<file path="src/rtl/dispatch_ctrl_pkg.sv">
// Shared types for the dispatch stage: uop bundle, routing targets, FSM state codes.
package dispatch_ctrl_pkg;

  // Functional class assigned by decode
  typedef enum logic [2:0] {
    UOP_ALU    = 3'd0,
    UOP_LOAD   = 3'd1,
    UOP_STORE  = 3'd2,
    UOP_BRANCH = 3'd3,
    UOP_JUMP   = 3'd4,
    UOP_MISC   = 3'd5
  } uop_class_t;

  // Opcode value decode uses to flag an undecodable instruction
  localparam logic [7:0] OP_ILLEGAL = 8'hFF;

  typedef struct packed {
    logic [31:0] pc;
    uop_class_t  uop_class;
    logic [7:0]  op;
    logic [4:0]  rd;
    logic [4:0]  rs1;
    logic [4:0]  rs2;
  } decoded_bundle_t;

  typedef enum logic [1:0] {
    DT_ALU = 2'd0,
    DT_LSU = 2'd1,
    DT_BRU = 2'd2
  } disp_target_t;

  // FSM state codes kept as plain constants so older tools/scripts can match them
  typedef logic [1:0] disp_state_t;
  localparam disp_state_t DS_RUN   = 2'd0;
  localparam disp_state_t DS_DRAIN = 2'd1;
  localparam disp_state_t DS_TRAP  = 2'd2;
  localparam disp_state_t DS_HALT  = 2'd3;

  // Uops that never enter the backend: they take the precise-trap path
  function automatic logic is_trap_uop(input decoded_bundle_t b);
    return (b.uop_class == UOP_MISC) || (b.op == OP_ILLEGAL);
  endfunction

  // Reservation station a normal uop is sent to
  function automatic disp_target_t route_target(input uop_class_t c);
    disp_target_t t;
    case (c)
      UOP_LOAD, UOP_STORE:  t = DT_LSU;
      UOP_BRANCH, UOP_JUMP: t = DT_BRU;
      default:              t = DT_ALU;
    endcase
    return t;
  endfunction

endpackage

</file>
<file path="src/rtl/dispatch_ctrl_credit_counter.sv">
// Saturating credit counter for one reservation station.
// Starts full; a dispatch consumes a slot, an issue returns one, a flush refills.
module credit_counter #(
  parameter int MAX = 8,
  parameter int CW  = $clog2(MAX + 1)
) (
  input  logic          clk,
  input  logic          rst_n,
  input  logic          i_flush,
  input  logic          i_inc,
  input  logic          i_dec,
  output logic [CW-1:0] o_count,
  output logic          o_nonzero
);

  localparam logic [CW-1:0] C_MAX = CW'(MAX);

  logic [CW-1:0] r_count;

  // Credit update: flush wins, simultaneous inc/dec cancel, ends saturate
  always_ff @(posedge clk or negedge rst_n) begin
    if (!rst_n) begin
      r_count <= C_MAX;
    end else if (i_flush) begin
      r_count <= C_MAX;
    end else if (i_inc && !i_dec) begin
      if (r_count != C_MAX) r_count <= r_count + 1'b1;
    end else if (i_dec && !i_inc) begin
      if (r_count != '0) r_count <= r_count - 1'b1;
    end
  end

  assign o_count   = r_count;
  assign o_nonzero = (r_count != '0);

  // A return with every slot already free means the RS and dispatch disagree
  a_no_overflow_ret: assert property (@(posedge clk) disable iff (!rst_n)
    !(i_inc && !i_dec && !i_flush && r_count == C_MAX));

endmodule

</file>
<file path="src/rtl/dispatch_ctrl.sv">
// Dispatch controller: allocates ROB slots, routes uops to ALU/LSU/BRU RS,
// throttles on RS credits and ROB occupancy, and turns illegal/MISC uops
// into a precise trap once all older uops have retired.
module dispatch_ctrl
  import dispatch_ctrl_pkg::*;
#(
  parameter int ROB_DEPTH   = 16,
  parameter int ALU_CREDITS = 8,
  parameter int LSU_CREDITS = 8,
  parameter int BRU_CREDITS = 4,
  parameter int RIW         = $clog2(ROB_DEPTH)
) (
  input  logic            clk,
  input  logic            rst_n,
  input  logic            redirect_valid,
  input  logic            decode_valid,
  output logic            decode_ready,
  input  decoded_bundle_t decoded_bundle_fields,
  output logic            disp_valid,
  output disp_target_t    disp_target,
  output decoded_bundle_t disp_bundle,
  output logic [RIW-1:0]  disp_rob_idx,
  input  logic            alu_credit_ret,
  input  logic            lsu_credit_ret,
  input  logic            bru_credit_ret,
  input  logic            commit_valid,
  output logic            trap_valid,
  output logic [31:0]     trap_pc
);

  localparam logic [RIW:0] ROB_FULL = (RIW + 1)'(ROB_DEPTH);
  localparam int ACW = $clog2(ALU_CREDITS + 1);
  localparam int LCW = $clog2(LSU_CREDITS + 1);
  localparam int BCW = $clog2(BRU_CREDITS + 1);

  disp_state_t     r_state, w_state_next;
  logic [RIW-1:0]  r_rob_head, r_rob_tail;
  logic [RIW:0]    r_rob_count, w_rob_count_next;
  logic            r_disp_valid;
  disp_target_t    r_disp_target;
  decoded_bundle_t r_disp_bundle;
  logic [RIW-1:0]  r_disp_rob_idx;
  logic [31:0]     r_trap_pc;

  logic            w_is_trap;
  disp_target_t    w_target;
  logic            w_credit_ok;
  logic            w_rob_space;
  logic            w_fire, w_alloc, w_trap_fire, w_commit;
  logic            w_alu_nz, w_lsu_nz, w_bru_nz;
  logic [ACW-1:0]  w_alu_count;
  logic [LCW-1:0]  w_lsu_count;
  logic [BCW-1:0]  w_bru_count;

  // ---------------- routing and accept decision ----------------
  assign w_is_trap   = is_trap_uop(decoded_bundle_fields);
  assign w_target    = route_target(decoded_bundle_fields.uop_class);
  assign w_rob_space = (r_rob_count < ROB_FULL);

  // Credit availability for the RS this uop would go to
  always_comb begin
    w_credit_ok = 1'b0;
    case (w_target)
      DT_LSU:  w_credit_ok = w_lsu_nz;
      DT_BRU:  w_credit_ok = w_bru_nz;
      default: w_credit_ok = w_alu_nz;
    endcase
  end

  // Trap-path uops only need the pipe to be running; normal uops need ROB space and a credit
  assign decode_ready = (r_state == DS_RUN) && !redirect_valid &&
                        (w_is_trap || (w_rob_space && w_credit_ok));

  assign w_fire      = decode_valid && decode_ready;
  assign w_alloc     = w_fire && !w_is_trap;
  assign w_trap_fire = w_fire && w_is_trap;
  // A retire against an empty ROB is dropped; a flush swallows it too
  assign w_commit    = commit_valid && !redirect_valid && (r_rob_count != '0);

  // ---------------- reservation-station credits ----------------
  credit_counter #(.MAX(ALU_CREDITS)) u_alu_credits (
    .clk       (clk),
    .rst_n     (rst_n),
    .i_flush   (redirect_valid),
    .i_inc     (alu_credit_ret && !redirect_valid),
    .i_dec     (w_alloc && (w_target == DT_ALU)),
    .o_count   (w_alu_count),
    .o_nonzero (w_alu_nz)
  );

  credit_counter #(.MAX(LSU_CREDITS)) u_lsu_credits (
    .clk       (clk),
    .rst_n     (rst_n),
    .i_flush   (redirect_valid),
    .i_inc     (lsu_credit_ret && !redirect_valid),
    .i_dec     (w_alloc && (w_target == DT_LSU)),
    .o_count   (w_lsu_count),
    .o_nonzero (w_lsu_nz)
  );

  credit_counter #(.MAX(BRU_CREDITS)) u_bru_credits (
    .clk       (clk),
    .rst_n     (rst_n),
    .i_flush   (redirect_valid),
    .i_inc     (bru_credit_ret && !redirect_valid),
    .i_dec     (w_alloc && (w_target == DT_BRU)),
    .o_count   (w_bru_count),
    .o_nonzero (w_bru_nz)
  );

  // ---------------- ROB pointer bookkeeping ----------------
  // Next occupancy: alloc and commit in the same cycle cancel
  always_comb begin
    w_rob_count_next = r_rob_count;
    if (redirect_valid) begin
      w_rob_count_next = '0;
    end else begin
      case ({w_alloc, w_commit})
        2'b10:   w_rob_count_next = r_rob_count + 1'b1;
        2'b01:   w_rob_count_next = r_rob_count - 1'b1;
        default: w_rob_count_next = r_rob_count;
      endcase
    end
  end

  // Head/tail advance with natural wrap at ROB_DEPTH; flush empties the ROB
  always_ff @(posedge clk or negedge rst_n) begin
    if (!rst_n) begin
      r_rob_head  <= '0;
      r_rob_tail  <= '0;
      r_rob_count <= '0;
    end else if (redirect_valid) begin
      r_rob_head  <= '0;
      r_rob_tail  <= '0;
      r_rob_count <= '0;
    end else begin
      if (w_alloc)  r_rob_tail <= r_rob_tail + 1'b1;
      if (w_commit) r_rob_head <= r_rob_head + 1'b1;
      r_rob_count <= w_rob_count_next;
    end
  end

  // ---------------- trap sequencing FSM ----------------
  // RUN until a trap uop is taken, wait for older uops to retire, pulse, then halt
  always_comb begin
    w_state_next = r_state;
    if (redirect_valid) begin
      w_state_next = DS_RUN;
    end else begin
      case (r_state)
        DS_RUN:   if (w_trap_fire) w_state_next = DS_DRAIN;
        DS_DRAIN: if (w_rob_count_next == '0) w_state_next = DS_TRAP;
        DS_TRAP:  w_state_next = DS_HALT;
        default:  w_state_next = DS_HALT;
      endcase
    end
  end

  // State register
  always_ff @(posedge clk or negedge rst_n) begin
    if (!rst_n) r_state <= DS_RUN;
    else        r_state <= w_state_next;
  end

  // Capture the pc of the trapping uop; it survives flushes for the handler to read
  always_ff @(posedge clk or negedge rst_n) begin
    if (!rst_n)           r_trap_pc <= '0;
    else if (w_trap_fire) r_trap_pc <= decoded_bundle_fields.pc;
  end

  assign trap_valid = (r_state == DS_TRAP) && !redirect_valid;
  assign trap_pc    = r_trap_pc;

  // ---------------- dispatch output register ----------------
  // One-cycle dispatch pulse; payload holds its last value between pulses
  always_ff @(posedge clk or negedge rst_n) begin
    if (!rst_n) begin
      r_disp_valid   <= 1'b0;
      r_disp_target  <= DT_ALU;
      r_disp_bundle  <= '0;
      r_disp_rob_idx <= '0;
    end else begin
      r_disp_valid <= w_alloc;
      if (w_alloc) begin
        r_disp_target  <= w_target;
        r_disp_bundle  <= decoded_bundle_fields;
        r_disp_rob_idx <= r_rob_tail;
      end
    end
  end

  assign disp_valid   = r_disp_valid;
  assign disp_target  = r_disp_target;
  assign disp_bundle  = r_disp_bundle;
  assign disp_rob_idx = r_disp_rob_idx;

  // ---------------- sanity properties ----------------
  a_commit_nonempty: assert property (@(posedge clk) disable iff (!rst_n)
    !(commit_valid && !redirect_valid && r_rob_count == '0));

  a_count_bound: assert property (@(posedge clk) disable iff (!rst_n)
    (r_rob_count <= ROB_FULL) &&
    (w_alu_count <= ACW'(ALU_CREDITS)) &&
    (w_lsu_count <= LCW'(LSU_CREDITS)) &&
    (w_bru_count <= BCW'(BRU_CREDITS)));

  a_ptr_consistent: assert property (@(posedge clk) disable iff (!rst_n)
    (r_rob_count == ROB_FULL) || (RIW'(r_rob_tail - r_rob_head) == r_rob_count[RIW-1:0]));

endmodule

</file>
<file path="config.mk">
export PLATFORM = asap7
export DESIGN_NAME = dispatch_ctrl
export DESIGN_NICKNAME = d
export VERILOG_FILES = /design/src/rtl/dispatch_ctrl_pkg.sv /design/src/rtl/dispatch_ctrl_credit_counter.sv /design/src/rtl/dispatch_ctrl.sv
export SDC_FILE = /design/constraint.sdc
export NUM_CORES = 1
export LEC_CHECK = 0
export ABC_AREA = 0
export ABC_CLOCK_PERIOD_IN_PS = 370
export BUFFER_PORTS_ARGS = -buffer_cell BUFx3_ASAP7_75t_R
export CORE_MARGIN = 2
export CORE_UTILIZATION = 49
export CORNER = BC
export CTS_CLUSTER_DIAMETER = 10
export DETAILED_ROUTE_END_ITERATION = 6
export GPL_ROUTABILITY_DRIVEN = 0
export GPL_TIMING_DRIVEN = 0
export PLACE_DENSITY = 0.77
export SLEW_MARGIN = 20
export SYNTH_ARGS = -nofsm -noshare
export SYNTH_HDL_FRONTEND = slang
export SYNTH_SLANG_ARGS = --single-unit
export TNS_END_PERCENT = 1
</file>
<file path="constraint.sdc">
# times in ps, capacitances in fF
create_clock -name clk -period 370 [get_ports clk]
set_input_delay 37 -clock clk [delete_from_list [all_inputs] [get_ports clk]]
set_output_delay 37 -clock clk [all_outputs]
set_load 10 [all_outputs]
</file>
* Word level (Yosys, flattened, before mapping)
Index checks and enable logic that the tools add are counted.
Cells by class: order comparisons 1, muxes and demuxes 26, equal/unequal tests 20, add/subtract/negate cells 9, reductions and logical operators 51
Operators with widths (number):
- 4-bit two-way mux | 12
- 1-bit logical AND | 21
- 3-bit nonzero test | 7
- 3-bit inequality test (second input constant) | 6
- 3-bit two-way mux | 5
- 4-bit by 1-bit adder with 4-bit output (second input constant) | 3
- 5-bit two-way mux | 2
- 5-bit case mux with 2 select lines | 1
- 3-bit AND reduction | 3
- 8-bit == test (second input constant) | 1
- 1-bit zero test | 8
- 4-bit inequality test (second input constant) | 2
- 2-bit case mux with 2 select lines | 2
- 4-bit nonzero test | 2
- 4-bit by 1-bit subtractor with 4-bit output (second input constant) | 2
- 2-bit by 1-bit == test with 1-bit output (second input constant) | 3
- 2-bit == test (second input constant) | 3
- 3-bit by 2-bit == test with 1-bit output (second input constant) | 2
- 3-bit == test (second input constant) | 2
- 2-bit two-way mux | 3
- 5-bit by 1-bit adder with 5-bit output (second input constant) | 1
- 5-bit zero test | 1
- 5-bit less-than comparator (second input constant) | 1
- 5-bit nonzero test | 1
- 10 further kinds | 13
Word-level totals: output and inout port bits 99, input port bits 66, bits in registers 119, word-level logic and storage cells 123

* Longest topological paths before layout
Gate-level depths: netlist of run 1.
word-level depth 17, gate-level depth with buffers 16, mapped depth without buffers 14

* Cells and area by module
A second synthesis of run 1 with hierarchy kept.
Unflattened totals: cells, all modules 636, area, all modules 88.544 um^2
Modules (own cells, without submodules):
- dispatch_ctrl | sequential area each 40.941 um^2, cells each 536, instances 1, area each 75.597 um^2
- credit_counter (u_alu_credits ...) | sequential area each 1.516 um^2, cells each 36, instances 2, area each 4.578 um^2
- credit_counter (u_bru_credits) | sequential area each 1.137 um^2, cells each 28, instances 1, area each 3.791 um^2

* Least setup slack after synthesis of run 1
OpenSTA, ideal clock, no wires.
kind flip-flop to flip-flop, from register r_state[0], to register r_state[0], setup time 14.6 ps, period minus slack after synthesis 376.4 ps, data arrival time 361.8 ps, data required time 355.4 ps, buffers on the path 2, cell stages (with the launch flop) 17, setup slack -6.4 ps, path through DFFASRHQNx1 -> INVx1 -> OR4x2 -> NOR3x1 -> OAI21x1 -> BUFx2 -> BUFx2 -> NAND2x1 -> FAx1 -> INVx1 -> FAx1 -> INVx1 -> AND2x2 -> AO22x1 -> XNOR2x2 -> OA31x2 -> OR2x2
Between the ends: word-level cells in the longest chain between the ends 11, elaborated cells on any way between the ends 17, those cells by class eq/ne (5); mux (4); reduce/logical (8)
Ends and longest elaborated chain:
- start, declared | RTL line dispatch_ctrl.sv:36 | disp_state_t r_state, w_state_next;
- start signal, assigned | RTL line dispatch_ctrl.sv:162 | else r_state <= w_state_next;
- 2-bit zero test | RTL line dispatch_ctrl.sv:71, dispatch_ctrl.sv:150
- 1-bit logical AND (2 in series) | RTL line dispatch_ctrl.sv:71 | assign decode_ready = (r_state == DS_RUN) && !redirect_valid &&
- 1-bit logical AND | RTL line dispatch_ctrl.sv:74 | assign w_fire = decode_valid && decode_ready;
- 1-bit logical AND | RTL line dispatch_ctrl.sv:75 | assign w_alloc = w_fire && !w_is_trap;
- 2-bit by 1-bit == test with 1-bit output / 2-bit == test (equally long branches) | RTL line dispatch_ctrl.sv:118 | case ({w_alloc, w_commit})
- 5-bit case mux with 2 select lines | RTL line dispatch_ctrl.sv:118
- 5-bit two-way mux | RTL line dispatch_ctrl.sv:115 | if (redirect_valid) begin
- 5-bit zero test | RTL line dispatch_ctrl.sv:152 | DS_DRAIN: if (w_rob_count_next == '0) w_state_next = DS_TRAP;
- 3-bit inequality test (no source line)
- 2-bit AND reduction (no source line)
Several ways; a longest one is shown, not always the timed one. A chain may end at the register's enable or synchronous reset.

* Worst setup path after layout of run 1
from register r_state[1], to register r_state[0]
The elaborated chain is that of the path after synthesis.

==> results of run 1 <==
-- layout make-up --
type                            count  area (um^2)
Fill cell                         886        50.72
Sequential cell                   119        45.11
Multi-Input combinational cell    331        33.15
Timing Repair Buffer              245        20.78
Inverter                          124        5.526
Tie cell                          119        5.205
Clock buffer                       26        4.870
Tap cell                           96        2.799
Buffer                             26        2.202
Clock inverter                      5       0.3937
-- power breakdown --
| part | total, mW | leakage (nW) | switching (mW) | internal [mW] |
|---|---|---|---|---|
| Sequential | 0.849 | 13.5 | 0.106 | 0.744 |
| Combinational | 1.61 | 43.6 | 1.05 | 0.563 |
| Clock | 0.571 | 4.83 | 0.202 | 0.368 |
| Total | 3.03 | 61.9 | 1.36 | 1.68 |
-- per-layer routing --
metal | global-route usage (%) | up-vias | wire, um
M7 | 0 | - | 0
M6 | 0 | 0 | 0
M5 | 3.091 | 0 | 109
M4 | 3.143 | 109 | 244
M3 | 15.82 | 438 | 984
M2 | 19.78 | 3535 | 784
M1 | - | 2510 | -
-- worst min path at each step --
stage | startpoint | end | cells past startpoint
after floorplan | rst_n | u_alu_credits.o_count[3] | 0
after global placement | disp_rob_idx[0] | disp_rob_idx[0] | 1
after detailed placement | disp_rob_idx[0] | disp_rob_idx[0] | 1
after CTS | decoded_bundle_fields[43] | trap_pc[17] | 3
after global routing | decoded_bundle_fields[55] | trap_pc[29] | 3
final | decoded_bundle_fields[42] | trap_pc[16] | 3
-- kinds of logic after synthesis --
| group | Yosys count |
|---|---|
| buffers and inverters | 151 |
| XOR/XNOR | 8 |
| AND/OR/NAND/NOR | 173 |
| AO/OA/AOI/OAI | 143 |
| adder cells (fa/ha/maj) | 7 |
| flip-flops | 119 |
| other | 1 |
-- what timing repair did --
item | CTS | global route
setup endpoints to repair | 3 | 1
cloned | 0 | 0
hold buffers | 58 | 19
gates resized for setup | 2 | 2
setup buffers | 4 | 0
pin swaps | 1 | 0
hold endpoints to repair | 96 | 19
-- flip-flops by register name, summed over array words and instances, names as in the netlist --
signal and count:
u_bru_credits.o_count 3, disp_rob_idx 4, trap_pc 32, disp_target 2, disp_bundle 58, r_rob_tail 4, u_lsu_credits.o_count 4, r_state 2
disp_valid 1, r_rob_count 5, u_alu_credits.o_count 4
-- cell usage in the layout (no fill, tap or decap), types with 2 or more instances in the layout --
cell / synthesis / routed
BUFx4: 1 / 2
BUFx16f: 0 / 2
BUFx12: 0 / 4
BUFx10: 0 / 16
INVx3: 0 / 4
DFFASRHQNx1: 119 / 119
AND4x1: 5 / 5
INVx1: 123 / 123
XNOR2x2: 6 / 6
AO32x1: 2 / 2
BUFx6f: 2 / 3
AOI211x1: 4 / 4
AO21x1: 94 / 94
OR2x2: 6 / 6
BUFx3: 1 / 167
OR3x1: 10 / 10
OR3x4: 3 / 3
NOR3x1: 3 / 3
NOR2x1: 45 / 45
AND3x1: 13 / 13
OR3x2: 2 / 2
AND2x2: 66 / 66
NAND2x1: 12 / 11
OA21x2: 17 / 17
OA31x2: 2 / 2
BUFx8: 0 / 2
AOI21x1: 6 / 6
BUFx2: 22 / 100
TIEHIx1: 1 / 119
AO21x2: 2 / 2
OA211x2: 4 / 4
FAx1: 7 / 7
OAI21x1: 9 / 9
OR4x1: 3 / 3
-- critical path, delay by kind of cell (launching register included) --
kind,cells,cell delay (ps)
XOR/XNOR,1,23
flip-flops,1,49
adder cells (fa/ha/maj),2,37
AND/OR/NAND/NOR,5,99
AO/OA/AOI/OAI,3,57
buffers and inverters,4,68
-- per-stage QoR --
stage	instances	setup TNS, ps	setup slack [ps]	utilization [%]
2_1_floorplan	720	0	5.065	-
3_3_place_gp	978	-67.08	-31.53	63.35
3_5_place_dp	980	-66.10	-31.21	63.73
4_1_cts	1072	0	13.09	69.47
5_1_grt	1091	0	3.920	70.30
6_report	1091	0	16.33	70.30
==> results.txt, run 1 <==
simple logic cell fraction of the synthesized area: 18.76%
H-Tree Depth: 4
Pre-antenna DRT Iters: 4
CTS Root Cell: BUFx4
kind of critical path: reg2reg
XOR/XNOR Fraction of Synth Area: 1.509%
max-slew violation count: 0
Vias/cell: 6.042
core area: 170.8 um^2
Bufs on Longest Clock Path: 2
Finished Cell Area: 120.0 um^2
area post-placement: 108.8 um^2
die area: 297.4 um^2
crit start category: flip-flop
Peak VDD IR: 0.006758 V
Max Fclk: 2828 MHz
largest family of logic cells by synthesized area: simple AND/OR/NAND/NOR gates
Async SR Flop Fraction: 100.0%
most repeated library cell on the critical path: INVx1
Post-DRT Antenna Nets: 0
area share of fa/ha/maj cells after synthesis: 1.662%
vias in the first global route: 6202
Hold/Removal Path Class: in2reg
row cnt: 48
die height: 17.25 um
Leak: 61.95 nW
Synth Area per Inst: 0.1428 um^2
input/output buffers: 162
Syn-to-layout area delta: 39.61%
max cap viols: 0
top_reg_cell synth: DFFASRHQNx1
drt wl/cell: 1.946 um
compound-gate portion of the synthesized area: 16.57%
Power, Total: 3.035 mW
RSZ-0062 raised after global routing: false
global-route wire length before repair: 3274 um
Final Critical Period: 353.7 ps
critical path data arrival time: 400 ps
synth top area cells: DFFASRHQNx1 52%, AO21x1 9.6%, AND2x2 6.7%
clock-pin transition on the worst setup and hold timing paths: 11 ps
Commonest cells post-synth: 123 x INVx1, 119 x DFFASRHQNx1, 94 x AO21x1, 66 x AND2x2, 45 x NOR2x1
R2R setup slack: 16 ps
crit path capture type: flip-flop
worst-skew pair later-pin latency: 61 ps
outcome: finished, final reports clean
layout cell share with drive strength beyond 1: 42.11%
Mapped Cells: 602
worst r2r path cells: 15
largest net degree at the start of global routing: 48
final wirelength: 2123 um
Least-Margin Pin Slew: 91.17 ps
Worst path max stage delay: 49 ps
GRT Resource Usage Total: 8.513%
CTS tree: done
CP required: 416 ps
Syn. warnings: 1
CTS sink cnt: 119
CP max FO: 19
post-synth top area cell: DFFASRHQNx1
sequential fraction of the synthesis area: 52.47%
Tcrit/Tclk final: 95.59%
most frequent cell after synthesis: INVx1
residual DRC count: 0
Final Hold Fails: 0
Starting Density: 50.35%
num ports: 165
Num CTS Buffers: 17
routed vias: 6592
cell area after synthesis: 85.98 um^2
nets@finish: 1056
worst path cell trace: INVx1 -> OR4x2 -> NOR3x1 -> OAI21x1 -> BUFx6f -> NAND2x2 -> FAx1 -> INVx1 -> FAx1 -> INVx1 -> AND2x2 -> AO22x1 -> XNOR2x2 -> OA31x2 -> OR2x2
post-synth cell types: 41
Die Span X: 17.25 um
Post-DP HPWL: 1592 um
worst r2r src: r_state[1]
reg2reg end: r_state[0]
Initial DRC Count: 116
power per cell area: 25280 mW/mm^2
Yosys top cell area share: 52.47%
# diodes: 0
GRT overflow: 0
slowest CP cell: DFFASRHQNx1
crit path capture: r_state[0]
Slew HR: 71.51%
WHS: 2.369 ps
Final setup viols: 0
flops & latches, synth: 119
clock skew: 3.326 ps
Setup crit start: r_state[1]
No activity file was read; power rests on OpenSTA's default activity.
==> run 2: changes to the inputs <==
Settings changed: BUFFER_PORTS_ARGS -buffer_cell BUFx3_ASAP7_75t_R to -buffer_cell BUFx2_ASAP7_75t_R, MAX_ROUTING_LAYER set to M5.
==> run 2 against run 1 <==
Against the previous run:
- critical path depth decreased by 1
- global-route usage increased by 2.3 points
- sequential share of layout area increased by 0.82 points
- clock skew increased by 2.3 ps
- total power decreased by 3.3%
==> results.txt, run 2 (same netlist as run 1, synthesis figures left out) <==
outcome: finished, final reports clean
Pre-antenna DRT Iters: 4
Finished Layout Cells: 1088
drt wl/cell: 1.904 um
H-Tree Depth: 4
Peak VDD IR: 0.006063 V
Initial DRC Count: 134
sink of the worst hold path: disp_bundle[15]
Syn-to-layout area delta: 36.65%
max reg flops: 58
max-slew violation count: 0
Bufs on Longest Clock Path: 2
Slew HR: 73.75%
Final Critical Period: 352.9 ps
clock skew: 5.584 ps
R2R setup slack: 17 ps
Worst path max stage delay: 55 ps
clock-pin transition on the worst setup and hold timing paths: 12 ps
residual DRC count: 0
CP required: 416 ps
global-route wire length before repair: 3158 um
layout cell share with drive strength beyond 1: 41.94%
power per cell area: 24990 mW/mm^2
crit start category: flip-flop
reg2reg end: r_state[0]
num ports: 165
CTS Root Cell: BUFx4
worst-skew pair later-pin latency: 63 ps
worst r2r path cells: 14
vias in the first global route: 5973
CP max FO: 19
CTS sink cnt: 119
nets@finish: 1052
CTS tree: done
Hold/Removal Path Class: in2reg
row cnt: 48
die area: 297.4 um^2
kind of critical path: reg2reg
RSZ-0062 raised after global routing: false
Die Span X: 17.25 um
GRT overflow: 0
hold path cells: 3
slowest CP cell: DFFASRHQNx1
Least-Margin Pin Slew: 84.00 ps
critical path data arrival time: 399 ps
Vias/cell: 6.118
routed vias: 6656
Leak: 58.31 nW
Placed Cells incl. Taps: 980
core area: 170.8 um^2
min-delay src: decoded_bundle_fields[15]
Filler Cells Inserted: 895
most common cell after layout, fill and taps aside: BUFx2
Final setup viols: 0
setup TNS: 0 ps
# diodes: 0
Starting Density: 50.35%
Post-DRT Antenna Nets: 0
Post-DP HPWL: 1557 um
max cap viols: 0
most frequent cells in the layout: 251 x BUFx2, 123 x INVx1, 119 x DFFASRHQNx1, 119 x TIEHIx1, 94 x AO21x1
crit path capture type: flip-flop
input/output buffers: 162
die height: 17.25 um
Num CTS Buffers: 17
Final Hold Fails: 0
Max Fclk: 2834 MHz
final wirelength: 2072 um
WHS: 1.930 ps
largest net degree at the start of global routing: 49
WL M3: 954 um
worst path cell trace: AND4x1 -> OAI21x1 -> OAI21x1 -> BUFx4f -> NAND2x2 -> FAx1 -> INVx1 -> FAx1 -> INVx1 -> AND2x2 -> AO22x1 -> XNOR2x2 -> OA31x2 -> OR2x2
DRT M2 WL: 775 um
Power, Total: 2.935 mW
GRT Resource Usage Total: 10.83%
worst r2r src: u_alu_credits.o_count[0]
Tcrit/Tclk final: 95.38%
routed wl M4: 232 um
run 2: timing repair:
item                       4_1_cts  5_1_grt
hold endpoints to repair        74       21
hold buffers                    47       21
setup buffers                    6        3
setup endpoints to repair        3        2
pin swaps                        1        1
gates resized for setup          2        0
run 2: final cells by class:
type	instances	area, um^2	area share [%]
Buffer	26	2.172	1.849
Clock buffer	23	4.330	3.686
Tap cell	96	2.799	2.383
Inverter	124	5.526	4.703
Clock inverter	9	0.9769	0.8315
Tie cell	119	5.205	4.430
Multi-Input combinational cell	331	33.15	28.22
Sequential cell	119	45.11	38.40
Timing Repair Buffer	241	18.21	15.50
run 2: worst max path at each step:
stage                                          from    endpoint  slack [ps]  cells past startpoint
after CTS                  u_alu_credits.o_count[1]  r_state[0]           2                     15
after global placement    decoded_bundle_fields[23]  r_state[0]         -34                     17
after global routing                     r_state[0]  r_state[0]           2                     15
final                      u_alu_credits.o_count[0]  r_state[0]          17                     14
after floorplan            u_lsu_credits.o_count[0]  r_state[0]           5                     16
after detailed placement  decoded_bundle_fields[23]  r_state[0]         -33                     17
run 2: metrics by stage:
stage | instance area (um^2) | util [%] | worst slack, ps
2_1_floorplan | 91.21 | - | 5.065
3_3_place_gp | 105.8 | 61.97 | -33.65
3_5_place_dp | 106.5 | 62.35 | -32.97
4_1_cts | 115.8 | 67.80 | 1.879
5_1_grt | 117.5 | 68.80 | 1.810
6_report | 117.5 | 68.80 | 17.09
run 2: power by group:
group / total [mW] / internal [mW] / switching (mW)
combinational: 1.54 / 0.492 / 1.05
clock: 0.550 / 0.337 / 0.213
sequential: 0.847 / 0.744 / 0.103
total: 2.94 / 1.57 / 1.36
run 2: critical path: cells and delay by family, from the launching register on:
family | cells | cell delay [ps]
and+or+nand+nor | 4 | 75
xor gates and xnor gates | 1 | 23
adders and majority gates | 2 | 44
AOI/OAI and AO/OA | 4 | 74
DFF | 1 | 55
buffers and inverters | 3 | 57
run 2: layer usage:
metal	vias up	part of all wire, %	track usage, %
M6	0	0	-
M3	459	46	15.42
M1	2503	-	-
M4	103	11	2.934
M5	0	5.3	3.198
M2	3591	37	19.33
M7	-	0	-
==> run 3: changes to the inputs <==
Settings changed: ABC_CLOCK_PERIOD_IN_PS 370 to 344, CORE_UTILIZATION 49 to 55, PLACE_DENSITY 0.77 to 0.81.
Clock period 370 ps to 344 ps, I/O delays scaled along.
==> run 3 against run 2 <==
Against the previous run:
- via count up 6.1%
- sequential share of layout area fell by 0.88 points
- sequential cell count did not move
- final cell count rose by 2.8%
- register-to-register slack got worse by 12 ps
==> results.txt, run 3 (same netlist as run 1, synthesis figures left out) <==
Sequential Area: 45.11 um^2
area post-placement: 106.6 um^2
nets@finish: 1090
DRT M2 WL: 716 um
Finished Cell Area: 120.3 um^2
Max Fclk: 2954 MHz
Pre-antenna DRT Iters: 4
# diodes: 0
H-Tree Depth: 4
die height: 16.50 um
die area: 272.3 um^2
routed wl M4: 278 um
crit start category: flip-flop
Slew HR: 68.29%
residual DRC count: 0
GRT overflow: 0
GRT Resource Usage Total: 12.78%
most common cell after layout, fill and taps aside: BUFx2
Leak: 61.45 nW
highest metal used: M5
num ports: 165
row cnt: 45
routed vias: 7062
Post-DP HPWL: 1600 um
WL M3: 1112 um
multi-input logic area: 33.17 um^2
Die Span X: 16.50 um
Hold/Removal Path Class: in2reg
RSZ-0062 raised after global routing: true
Least-Margin Pin Slew: 101.5 ps
CTS sink cnt: 119
max cap viols: 0
Vias/cell: 6.311
clock skew: 3.620 ps
final wirelength: 2241 um
CTS tree: done
max-slew violation count: 0
kind of critical path: reg2reg
Final setup viols: 0
Num CTS Buffers: 17
drt wl/cell: 2.003 um
vias in the first global route: 6533
Peak VDD IR: 0.006492 V
Syn-to-layout area delta: 39.87%
Final Hold Fails: 0
Tcrit/Tclk final: 98.39%
fin util: 79.69%
CP max FO: 3
largest net degree at the start of global routing: 43
Post-DRT Antenna Nets: 0
most frequent cells in the layout: 274 x BUFx2, 123 x INVx1, 119 x DFFASRHQNx1, 119 x TIEHIx1, 94 x AO21x1
CTS Root Cell: BUFx4
Filler Cells Inserted: 684
input/output buffers: 162
WHS: 3.468 ps
CP required: 392 ps
crit path capture type: flip-flop
outcome: finished, final reports clean
worst-skew pair later-pin latency: 61 ps
setup TNS: 0 ps
core area: 150.9 um^2
Final Critical Period: 338.5 ps
max reg flops: 58
power per cell area: 26580 mW/mm^2
global-route wire length before repair: 3368 um
Bufs on Longest Clock Path: 2
clock-pin transition on the worst setup and hold timing paths: 11 ps
Starting Density: 56.98%
layout cell share with drive strength beyond 1: 44.12%
Initial DRC Count: 141
critical path data arrival time: 386 ps
Power, Total: 3.197 mW
run 3: cell count changes in the layout (fill, tap and decap cells not counted), sizes merged:
cell,delta
BUF,+40
INV,-2
CKINVDC,-1
run 3: final cells by class:
type	count	share of cell area (%)
repair buffers	279	17.63
plain buffers	26	1.903
clock inverters	6	0.3758
inverters	124	4.595
flip-flops and latches	119	37.51
clock buffers	25	3.892
multi-input cells	331	27.58
tie cells	119	4.328
well taps	90	2.182
run 3: critical path, stage by stage, from the launching register on:
cell and delay (ps):
DFFASRHQNx1 43, INVx1 13, OR4x2 36, NOR3x1 15
OAI21x1 18, BUFx12 23, NAND2x2 10, FAx1 16
INVx1 19, FAx1 22, INVx1 15, AND2x2 16
AO22x2 17, XNOR2x2 22, OA31x2 24, OR2x2 14
run 3: routing by layer:
layer | up-vias | track usage [%]
M4 | 119 | 3.216
M2 | 3776 | 20.60
M7 | - | -
M5 | 0 | 3.546
M3 | 588 | 20.50
M6 | 0 | -
M1 | 2579 | -
run 3: path summary, 6_finish.rpt:
check | start | endpoint | slack (ps) | cells after the start
max | r_state[1] | r_state[0] | 6 | 15
min | decoded_bundle_fields[24] | disp_bundle[24] | 3 | 3
max reg2reg | r_state[1] | r_state[0] | 6 | 15
min reg2reg | disp_rob_idx[0] | disp_rob_idx[0] | 41 | 1
max in group asynchronous | rst_n | disp_bundle[22] | 266 | 4
min in group asynchronous | rst_n | trap_pc[30] | 8 | 3
run 3: timing repair:
item                                    in CTS  in global routing
setup buffers                                9                 15
endpoints found under the setup margin       3                  2
endpoints found under the hold margin      118                  8
pin swaps                                    2                  8
gates cloned                                 0                  0
hold buffers                                83                  8
gates resized for setup                      0                  1
run 3: through the flow:
stage | instances | setup WS (ps)
global placement | 972 | -29.31
floorplan | 720 | -3.950
detailed placement | 974 | -31.65
finish | 1119 | 5.528
global route | 1119 | -1.506
CTS | 1097 | 1.940
run 3: power breakdown:
group / total, mW / switching (mW) / internal (mW) / leakage [nW]
clock network: 0.595 / 0.214 / 0.381 / 4.67
logic: 1.69 / 1.15 / 0.546 / 43.2
registers: 0.908 / 0.108 / 0.800 / 13.5
total: 3.20 / 1.47 / 1.73 / 61.5
